<file path="src/rtl/fetch_queue.sv">
`default_nettype none
// ============================================================================
// Module   : fetch_queue
// Brief    : PC generator with a credit-limited instruction queue feeding decode.
//            Optional perf counters are enabled by defining FETCH_QUEUE_PERF_EN.
// Revision : 1.0
// ============================================================================
module fetch_queue #(
    parameter int              XLEN     = 32,
    parameter int              DEPTH    = 4,
    parameter logic [XLEN-1:0] RESET_PC = '0
) (
    input  logic            clk,
    input  logic            rst,
    input  logic [1:0]      pc_src,
    input  logic [XLEN-1:0] branch_adr,
    input  logic [XLEN-1:0] jump_adr,
    output logic            imem_rd,
    output logic [XLEN-1:0] imem_addr,
    input  logic [XLEN-1:0] imem_data,
    output logic            out_valid,
    input  logic            out_ready,
    output logic [XLEN-1:0] out_instr,
    output logic [XLEN-1:0] out_pc4
`ifdef FETCH_QUEUE_PERF_EN
    ,
    output logic [31:0]     perf_fetched,
    output logic [31:0]     perf_flushed
`endif
);

    localparam int PTR_W = $clog2(DEPTH);
    localparam int CNT_W = $clog2(DEPTH + 1);

    localparam logic [1:0]       c_pc_src_branch = 2'b01;
    localparam logic [1:0]       c_pc_src_jump   = 2'b10;
    localparam logic [CNT_W:0]   c_depth         = (CNT_W + 1)'(DEPTH);

    logic [XLEN-1:0]  pc_q, pc_d;
    logic [CNT_W-1:0] count_q, count_d;
    logic [PTR_W-1:0] head_q, head_d;
    logic [PTR_W-1:0] tail_q, tail_d;
    logic             inflight_q, inflight_d;
    logic [XLEN-1:0]  issue_pc4_q, issue_pc4_d;

    logic [XLEN-1:0]  instr_mem_q [DEPTH];
    logic [XLEN-1:0]  pc4_mem_q   [DEPTH];

    logic             w_redirect;
    logic [XLEN-1:0]  w_target;
    logic             w_credit;
    logic             w_issue;
    logic             w_push;
    logic             w_pop;
    logic [XLEN-1:0]  w_pc_plus4;

    // Entries already queued plus the read in flight must leave room for its data.
    assign w_redirect = (pc_src == c_pc_src_branch) || (pc_src == c_pc_src_jump);
    assign w_target   = (pc_src == c_pc_src_branch) ? branch_adr : jump_adr;
    assign w_credit   = ({1'b0, count_q} + {{CNT_W{1'b0}}, inflight_q}) < c_depth;
    assign w_issue    = !rst && !w_redirect && w_credit;
    assign w_push     = inflight_q && !w_redirect;
    assign w_pop      = out_valid && out_ready && !w_redirect;
    assign w_pc_plus4 = pc_q + XLEN'(4);

    assign imem_rd   = w_issue;
    assign imem_addr = pc_q;
    assign out_valid = !rst && (count_q != '0);
    assign out_instr = instr_mem_q[head_q];
    assign out_pc4   = pc4_mem_q[head_q];

    always_comb begin
        pc_d        = pc_q;
        count_d     = count_q;
        head_d      = head_q;
        tail_d      = tail_q;
        inflight_d  = w_issue;
        issue_pc4_d = issue_pc4_q;

        if (w_redirect) begin
            pc_d    = w_target;
            count_d = '0;
            head_d  = '0;
            tail_d  = '0;
        end else begin
            if (w_issue) begin
                pc_d        = w_pc_plus4;
                issue_pc4_d = w_pc_plus4;
            end
            if (w_push) begin
                tail_d = tail_q + PTR_W'(1);
            end
            if (w_pop) begin
                head_d = head_q + PTR_W'(1);
            end
            case ({w_push, w_pop})
                2'b10:   count_d = count_q + CNT_W'(1);
                2'b01:   count_d = count_q - CNT_W'(1);
                default: count_d = count_q;
            endcase
        end
    end

    always_ff @(posedge clk) begin
        if (rst) begin
            pc_q        <= RESET_PC;
            count_q     <= '0;
            head_q      <= '0;
            tail_q      <= '0;
            inflight_q  <= 1'b0;
            issue_pc4_q <= '0;
        end else begin
            pc_q        <= pc_d;
            count_q     <= count_d;
            head_q      <= head_d;
            tail_q      <= tail_d;
            inflight_q  <= inflight_d;
            issue_pc4_q <= issue_pc4_d;
        end
    end

    // Queue storage is deliberately left unreset; out_valid gates its visibility.
    always_ff @(posedge clk) begin
        if (!rst && w_push) begin
            instr_mem_q[tail_q] <= imem_data;
            pc4_mem_q[tail_q]   <= issue_pc4_q;
        end
    end

`ifdef FETCH_QUEUE_PERF_EN
    logic [31:0] perf_fetched_q, perf_fetched_d;
    logic [31:0] perf_flushed_q, perf_flushed_d;
    logic [32:0] w_flush_sum;

    assign w_flush_sum = {1'b0, perf_flushed_q} + 33'(count_q) + 33'(inflight_q);

    always_comb begin
        perf_fetched_d = perf_fetched_q;
        perf_flushed_d = perf_flushed_q;
        if (w_pop && (perf_fetched_q != '1)) begin
            perf_fetched_d = perf_fetched_q + 32'd1;
        end
        if (w_redirect) begin
            perf_flushed_d = w_flush_sum[32] ? '1 : w_flush_sum[31:0];
        end
    end

    always_ff @(posedge clk) begin
        if (rst) begin
            perf_fetched_q <= '0;
            perf_flushed_q <= '0;
        end else begin
            perf_fetched_q <= perf_fetched_d;
            perf_flushed_q <= perf_flushed_d;
        end
    end

    assign perf_fetched = perf_fetched_q;
    assign perf_flushed = perf_flushed_q;
`endif

endmodule
`default_nettype wire

</file>
<file path="config.mk">
export PLATFORM = ihp-sg13g2
export DESIGN_NAME = fetch_queue
export DESIGN_NICKNAME = d
export VERILOG_FILES = /design/src/rtl/fetch_queue.sv
export SDC_FILE = /design/constraint.sdc
export NUM_CORES = 1
export LEC_CHECK = 0
export BUFFER_PORTS_ARGS = -buffer_cell sg13g2_buf_2
export CAP_MARGIN = 15
export CORE_AREA = 20 20 273 276
export DETAILED_ROUTE_END_ITERATION = 10
export DIE_AREA = 0 0 293 296
export GPL_TIMING_DRIVEN = 0
export PLACE_DENSITY_LB_ADDON = 0.1
export SYNTH_ARGS = -nofsm -noshare
export SYNTH_HDL_FRONTEND = slang
export SYNTH_SLANG_ARGS = --single-unit
</file>
<file path="constraint.sdc">
create_clock -name clk -period 1.34 [get_ports clk]
set_clock_uncertainty 0.2 [all_clocks]
set_input_delay 0.201 -clock clk [delete_from_list [all_inputs] [get_ports clk]]
set_output_delay 0.201 -clock clk [all_outputs]
set_load 0.1 [all_outputs]
</file>
==> flow_metrics.tcl, run 1 <==
set metrics [dict create \
    h-tree-depth 3 \
    report.final.setup_viol 163 \
    max_freq_ghz 0.595 \
    antenna_found_initial 0 \
    dieHeight_um 296 \
    fp.coreArea_sq_mm 0.0639 \
    worst_slack_ps -341 \
    cts_tree "built" \
    start_util_pct 44.4 \
    vdd_drop_max_uv 8710 \
    startpoint_type "register" \
    clockRootBuffer "buf_8" \
    status "finished, violations left" \
    maxCapViolations 0 \
    n_antenna_cell 0 \
    reg2reg_slack_ps -320 \
    regArea_sq_mm 0.0162 \
    synth_area_per_cell_sq_um 24.5 \
    hold_class "in2reg" \
    min_path_cells 4 \
    grt_pass1_wl_mm 96.0 \
    numCtsBuffers 51 \
    crit-reg2reg-launch "imem_addr[16]" \
    place_congestion 0.572 \
    clk_pin_slew_worst_paths_ps 30 \
    slew_viol_final 0 \
    synth_area_sq_mm 0.0284 \
    hpwlAfterDp_mm 47.0 \
    synthTopCellsByCount "dfrbpq_1 (330), mux2_1 (260), mux4_1 (64)" \
    wl_mm 65.6 \
    die_area_sq_mm 0.0867 \
    fin_nets 2140 \
    critPathMaxStageDelay_ps 260 \
    slew_headroom_pct 88.9 \
    clk_latency_ps 330 \
    detail_route.vias_per_cell 5.75 \
    setup_tns_ps -27320 \
    yosysMostFrequentCell "dfrbpq_1" \
    fillers 2635 \
    crit_path_end_kind "output pin" \
    hold_viol 0 \
    crit_chain "buf_8 -> buf_16 -> buf_8 -> buf_16 -> buf_16 -> mux4_1 -> buf_8" \
    fin_util_pct 67.4 \
    grt_pass1_vias 12702 \
    power.total_mw 28.8 \
    hold_start "jump_adr[14]" \
    port_buffers 196 \
    die_x_um 293 \
    fin_crit_sh_pct 125 \
    ant_nets 0 \
    min_to "imem_addr[14]" \
    grtUsageTotal_pct 9.64 \
    drive_above_1_share_pct 27.9 \
    dr.pass1.iters 5 \
    cp.arrival_ps 1280 \
    yosys-top-cells-area "dfrbpq_1 (57%), mux2_1 (17%), mux4_1 (8.6%), o21ai_1 (1.3%), xnor2_1 (1.3%)" \
    grt_max_degree 9 \
    crit_slowest_cell "mux4_1" \
    rsz0062_at_grt "yes" \
    ys_seq_elements 330 \
    drv_fanout 0 \
    reg2regPathDepth 8 \
    yosys.area.top_type_share_pct 56.9 \
    io_pins 199 \
    seq_area_frac_synth_pct 56.9 \
    rows 67 \
    timing.rr.end "imem_addr[24]" \
    grt_overflow 0 \
    clockBufferDepth 3 \
    multi_input_area_sq_mm 0.0114 \
    synth_ff_type "dfrbpq_1" \
    initialDrtViolationCount 554 \
    yosys.area.top_type "dfrbpq_1" \
    tapCellCount 0 \
    violations "negative setup slack" \
    required_ps 940 \
    cp_max_fo 8 \
    ys_warn_count 1 \
    drc 0 \
    synth_cell_types 34 \
    area_delta_synth_final_pct 51.6 \
    finalInstanceArea_sq_mm 0.0431 \
    clock_sinks 330 \
    syn_inst 1162 \
    p_leak_nw 1780 \
    placed_area_sq_mm 0.0339 \
    crit_type "reg2out" \
    tightest_slew_ps 278 \
    vias 11758 \
    power.density_mw_per_mm2 669 \
    period_needed_ps 1680 \
    avgRoutedWirePerCell_um 32.1 \
]
-- cells in the final DEF, fill, tap and decap left out, drive strengths merged, types with 8 or more instances in the layout --
master       instances
tiehi              330
a21o                13
dfrbpq             330
nor4                12
nor2                38
a22oi               31
mux2               260
nand3               32
a21oi               33
nand2               36
or2                  8
nor2b                8
nor3                24
a221oi              16
and4                11
nand4               17
dlygate4sd3         83
mux4                64
buf                571
inv                 29
o21ai               42
xnor2               26
xor2                15
-- worst max-delay path: cells and delay by family (launching register included) --
family	cells	cell delay (ps)
buf+inv	6	510
mux	1	260
flops	1	180
-- per-stage QoR --
stage,setup slack (ps),hold WS (ps),cells
finish,-341,35.9,2044
global route,-471,1.42,2044
CTS,-408,0.422,2007
detailed placement,-1310,110,1767
global placement,-398,108,1687
floorplan,-293,81.2,1491
-- repair_timing --
| action | 4_1_cts | 5_1_grt |
|---|---|---|
| setup endpoints to repair | 389 | 349 |
| hold endpoints to repair | 158 | 1 |
| setup buffers | 110 | 55 |
| hold buffers | 82 | 1 |
| gates resized for setup | 465 | 136 |
| pin swaps | 75 | 78 |
-- worst max-delay path by stage --
| stage | end | slack [ps] |
|---|---|---|
| 5_1_grt | out_pc4[14] | -470 |
| 6_report | out_pc4[0] | -340 |
| 4_1_cts | out_pc4[14] | -410 |
| 3_5_place_dp | instr_mem_q[2][17] | -1310 |
| 2_1_floorplan | imem_addr[24] | -290 |
| 3_3_place_gp | out_pc4[14] | -400 |
-- final cells by class --
| cell class | instances | share of cell area, % |
|---|---|---|
| inverter | 29 | 0.379 |
| multi-input combinational | 701 | 26.4 |
| buffer | 82 | 4.20 |
| timing repair buffer | 514 | 20.1 |
| clock buffer | 58 | 5.65 |
| tie | 330 | 5.56 |
| sequential | 330 | 37.7 |
-- power breakdown --
group / internal (mW) / switching, mW
Clock: 5.77 / 2.98
Sequential: 14.4 / 0.333
Combinational: 2.35 / 2.92
Total: 22.6 / 6.23
-- sequential cells by signal (all words and copies together), names as in the netlist, named ones only --
register     flops
count_q          3
head_q           2
imem_addr       32
inflight_q       1
instr_mem_q    128
issue_pc4_q     32
pc4_mem_q      128
tail_q           2
-- layer usage --
metal	vias to the layer above	GRT usage (%)	wire [um]
Metal3	306	15.1	27900
Metal5	-	0	12
Metal4	6	0.856	3040
Metal1	6040	-	-
Metal2	5406	23.4	34600
-- cell families (layout without fill, tap and decap cells) --
| kind of cell | Yosys count | count (layout) | synth area share (%) |
|---|---|---|---|
| other | 1 | 330 | 0.0255 |
| XOR/XNOR | 41 | 41 | 2.09 |
| AO/OA/AOI/OAI | 135 | 135 | 4.98 |
| flip-flops | 330 | 330 | 56.9 |
| AND/OR/NAND/NOR | 201 | 201 | 6.59 |
| multiplexers | 324 | 324 | 25.2 |
| buffers and inverters | 130 | 683 | 4.22 |
(Power assumes the default switching activity.)
==> run 2: changes to the inputs <==
--- a/config.mk
+++ b/config.mk
@@ -6,8 +6,8 @@
 export NUM_CORES = 1
 export LEC_CHECK = 0
 export BUFFER_PORTS_ARGS = -buffer_cell sg13g2_buf_2
-export CAP_MARGIN = 15
 export CORE_AREA = 20 20 273 276
+export CTS_CLUSTER_SIZE = 8
 export DETAILED_ROUTE_END_ITERATION = 10
 export DIE_AREA = 0 0 293 296
 export GPL_TIMING_DRIVEN = 0
==> constraint.sdc (replaced) <==
create_clock -name clk -period 1.8 [get_ports clk]
set_clock_uncertainty 0.2 [all_clocks]
set_input_delay 0.27 -clock clk [delete_from_list [all_inputs] [get_ports clk]]
set_output_delay 0.27 -clock clk [all_outputs]
set_load 0.1 [all_outputs]
==> flow_metrics.tcl, run 2 (synthesized netlist as in run 1, its figures left out) <==
set metrics [dict create \
    slew_headroom_pct 80.4 \
    numCtsBuffers 51 \
    clk_latency_ps 330 \
    cp.arrival_ps 1290 \
    status "completed" \
    die_x_um 293 \
    grt_max_degree 9 \
    fin_crit_sh_pct 97.6 \
    n_antenna_cell 0 \
    avgRoutedWirePerCell_um 32.3 \
    rsz0062_at_grt "yes" \
    io_pins 199 \
    cts_tree "built" \
    initialDrtViolationCount 524 \
    p_leak_nw 1920 \
    report.final.setup_viol 0 \
    grt_pass1_vias 12175 \
    rows 67 \
    tapCellCount 0 \
    clk_pin_slew_worst_paths_ps 30 \
    fin_nets 2006 \
    startpoint_type "register" \
    clockRootBuffer "buf_8" \
    crit_type "reg2out" \
    dp.cells 1767 \
    grt_pass1_wl_mm 91.7 \
    drv_fanout 0 \
    fin_cells 1910 \
    power.total_mw 20.9 \
    cp_max_fo 8 \
    slew_viol_final 0 \
    hold_viol 0 \
    largestRegisters "instr_mem_q: 128 flops, pc4_mem_q: 128 flops" \
    drive_above_1_share_pct 21.8 \
    wl_mm 61.6 \
    max_freq_ghz 0.569 \
    period_needed_ps 1760 \
    crit_path_end_kind "output pin" \
    port_buffers 196 \
    mostFrequentLayoutCell "tiehi" \
    wl_metal3_mm 28.5 \
    required_ps 1330 \
    vdd_drop_max_uv 9060 \
    die_area_sq_mm 0.0867 \
    finalInstanceArea_sq_mm 0.0382 \
    hold_class "in2reg" \
    grtUsageTotal_pct 9.18 \
    antenna_found_initial 0 \
    fp.coreArea_sq_mm 0.0639 \
    vias 11062 \
    clockBufferDepth 3 \
    holdWs_ps 12.3 \
    tightest_slew_ps 491 \
    dr.pass1.iters 5 \
    metal4_length_mm 1.44 \
    power.density_mw_per_mm2 547 \
    place_congestion 0.559 \
    detail_route.vias_per_cell 5.79 \
    drt-metal2-wl_mm 31.7 \
    area_delta_synth_final_pct 34.4 \
    placed_area_sq_mm 0.0332 \
    start_util_pct 44.4 \
    ant_nets 0 \
    dieHeight_um 296 \
    clock_sinks 330 \
    hpwlAfterDp_mm 46.9 \
    grt_overflow 0 \
    maxCapViolations 0 \
    final_cell_mix "tiehi (330), dfrbpq_1 (318), mux2_1 (260), buf_2 (205), buf_1 (86)" \
    drc 0 \
    h-tree-depth 3 \
]
==> run 2: changes by cell type in the layout (fill, tap and decap cells not counted), sizes merged <==
cell,before,now
dlygate4sd3,83,43
buf,571,477
==> run 2: area by class of cell <==
cell class	instances	area, sq um
Timing Repair Buffer	370	4840
Sequential cell	330	16200
Clock buffer	58	2430
Tie cell	330	2400
Multi-Input combinational cell	701	11100
Buffer	92	1090
Fill cell	3136	25800
Inverter	29	160
==> run 2: metal layers <==
layer | vias up | global-route usage (%) | share of wire, %
Metal4 | 5 | 0.166 | 2.3
Metal2 | 5080 | 21.6 | 51
Metal1 | 5769 | - | -
Metal5 | - | 0 | 0.057
Metal3 | 208 | 15.5 | 46
==> run 2: final timing paths <==
path,start,endpoint,slack [ps],cells past startpoint
setup / recovery,register,out_pc4[24],40,6
hold / removal,branch_adr[23],imem_addr[23],10,3
setup reg to reg,count_q[1],imem_addr[3],50,17
hold reg to reg,pc4_mem_q[3][11],pc4_mem_q[3][11],110,1
==> run 2: power breakdown <==
part	total, mW	switching, mW	internal, mW
clock	6.51	2.21	4.30
sequential	11.0	0.237	10.7
combinational	3.40	2.07	1.32
total	20.9	4.52	16.4
==> run 2: worst max-delay path: stages (launching register included) <==
cell	delay (ps)
dfrbpq_2	250
buf_16	110
buf_16	70
buf_16	70
buf_16	80
mux4_1	260
buf_8	130
==> run 2: what timing repair did <==
| item | 4_1_cts | 5_1_grt |
|---|---|---|
| setup endpoints to repair | 312 | 269 |
| pin swaps | 6 | 15 |
| endpoints found under the hold margin | 135 | 0 |
| hold buffers | 43 | 0 |
| resized for setup | 200 | 65 |
| setup buffers | 27 | 27 |
==> run 2: stage by stage <==
step	utilization [%]	TNS (ps)	setup slack, ps
floorplan	-	-22.8	-22.8
global placement	51.0	-19610	-340
detailed placement	51.9	-180890	-794
CTS	59.0	-63.9	-16.2
global route	59.7	-855	-55.1
finish	59.7	0	43.1
==> run 3: changes to the inputs <==
--- a/config.mk
+++ b/config.mk
@@ -6,10 +6,10 @@
 export NUM_CORES = 1
 export LEC_CHECK = 0
 export BUFFER_PORTS_ARGS = -buffer_cell sg13g2_buf_2
-export CORE_AREA = 20 20 273 276
+export CORE_AREA = 20 20 251 300
 export CTS_CLUSTER_SIZE = 8
 export DETAILED_ROUTE_END_ITERATION = 10
-export DIE_AREA = 0 0 293 296
+export DIE_AREA = 0 0 271 320
 export GPL_TIMING_DRIVEN = 0
 export PLACE_DENSITY_LB_ADDON = 0.1
 export SYNTH_ARGS = -nofsm -noshare
==> flow_metrics.tcl, run 3 (synthesized netlist as in run 1, its figures left out) <==
set metrics [dict create \
    rows 73 \
    grt_overflow 0 \
    cts_tree "built" \
    fp.coreArea_sq_mm 0.0636 \
    period_needed_ps 1750 \
    maxCapViolations 0 \
    numCtsBuffers 51 \
    cp_max_fo 8 \
    comb_power_share_pct 16.4 \
    crit_chain "buf_16 -> buf_4 -> buf_8 -> mux4_1 -> buf_8" \
    clockRootBuffer "buf_8" \
    slew_headroom_pct 84.1 \
    slew_viol_final 0 \
    tapCellCount 0 \
    hold_viol 0 \
    dr.pass1.iters 5 \
    mostFrequentLayoutCell "tiehi" \
    report.final.setup_viol 0 \
    hold_class "in2reg" \
    worst_slack_ps 50.5 \
    area_delta_synth_final_pct 33.9 \
    initialDrtViolationCount 465 \
    crit_path_end_kind "output pin" \
    ant_nets 0 \
    die_area_sq_mm 0.0867 \
    wl_mm 59.9 \
    die_x_um 271 \
    grt_pass1_vias 11933 \
    drt-metal2-wl_mm 31.7 \
    fin_crit_sh_pct 97.2 \
    clock_sinks 330 \
    h-tree-depth 3 \
    critPathMaxStageDelay_ps 270 \
    path_buf_inv 4 \
    drv_fanout 0 \
    fin_nets 1993 \
    clk_pin_slew_worst_paths_ps 30 \
    hold_start "branch_adr[23]" \
    power.total_mw 20.9 \
    clk_latency_ps 330 \
    dieHeight_um 320 \
    grtUsageTotal_pct 8.94 \
    netSwitchingFraction_pct 21.5 \
    max_freq_ghz 0.572 \
    preCtsSetupSlack_ps -772 \
    n_antenna_cell 0 \
    p_clk_share_pct 31.1 \
    status "completed" \
    drive_above_1_share_pct 21.6 \
    final_cell_mix "tiehi (330), dfrbpq_1 (321), mux2_1 (260), buf_2 (213), buf_1 (65)" \
    startpoint_type "register" \
    vias 11018 \
    required_ps 1330 \
    crit_path_frequent_cell "buf_8" \
    crit-reg2reg-launch "imem_addr[5]" \
    p_leak_nw 1900 \
    metal4_length_mm 2.09 \
    p_switching_mw 4.49 \
    place_congestion 0.570 \
    antenna_found_initial 0 \
    grt_pass1_wl_mm 88.6 \
    largestRegisters "instr_mem_q: 128 flops, pc4_mem_q: 128 flops" \
    crit_slowest_cell "mux4_1" \
    cp.arrival_ps 1280 \
    io_pins 199 \
    power.density_mw_per_mm2 549 \
    wl_metal3_mm 26.0 \
    hpwlAfterDp_mm 45.8 \
    internal_power_mw 16.4 \
    crit_type "reg2out" \
    avgRoutedWirePerCell_um 31.5 \
    detail_route.vias_per_cell 5.81 \
    port_buffers 196 \
    clockBufferDepth 3 \
    path_delay_family "buffers and inverters" \
    vdd_drop_max_uv 18000 \
    tightest_slew_ps 398 \
    drc 0 \
    p_seq_share_pct 52.5 \
    rsz0062_at_grt "yes" \
    start_util_pct 44.7 \
    grt_max_degree 9 \
]
[run 3: power by group through the flow]
stage	logic [mW]	clock network, mW	registers [mW]
6_report	3.42	6.49	11.0
5_1_grt	3.59	6.81	11.0
4_1_cts	3.30	6.57	11.0
3_5_place_dp	2.98	0	11.1
3_3_place_gp	2.93	0	11.0
2_1_floorplan	2.19	0	11.1
[run 3: cell type report]
class	count	area, sq um
fillers	3095	25500
tie cells	330	2400
plain buffers	94	1140
flip-flops and latches	330	16200
repair buffers	355	4640
inverters	29	160
multi-input cells	701	11100
clock buffers	58	2430
[run 3: through the flow]
step	utilization (%)	instances	TNS (ps)	hold slack [ps]	cell area, sq um
floorplan	-	1491	-22.8	81.2	30800
global placement	51.3	1687	-21900	108	32600
detailed placement	52.2	1767	-179600	110	33200
CTS	59.1	1892	-220	3.04	37600
global route	59.8	1897	-795	14.8	38000
finish	59.8	1897	0	18.7	38000
[run 3: per-layer routing]
metal	vias to the layer above	global-route usage (%)	share of wire, %
Metal1	5746	-	-
Metal4	0	0.287	3.5
Metal2	5037	22.2	53
Metal3	235	14.1	44
Metal5	-	0	0
[run 3: what timing repair did]
action | in CTS | in global routing
setup buffers | 16 | 8
pin swaps | 5 | 8
endpoints found under the setup margin | 307 | 250
hold buffers | 55 | 0
endpoints found under the hold margin | 142 | 0
gates resized for setup | 188 | 58
[run 3: path summary, 6_finish.rpt]
check / endpoint / depth (start not counted) / slack, ps
setup / recovery: out_instr[12] / 5 / 50
setup reg to reg: imem_addr[20] / 9 / 70
hold / removal: imem_addr[23] / 3 / 20
hold reg to reg: instr_mem_q[1][28] / 1 / 110
[run 3: worst min-delay path: stages]
cell	delay (ps)
buf_2	60
a22oi_1	90
a221oi_1	80
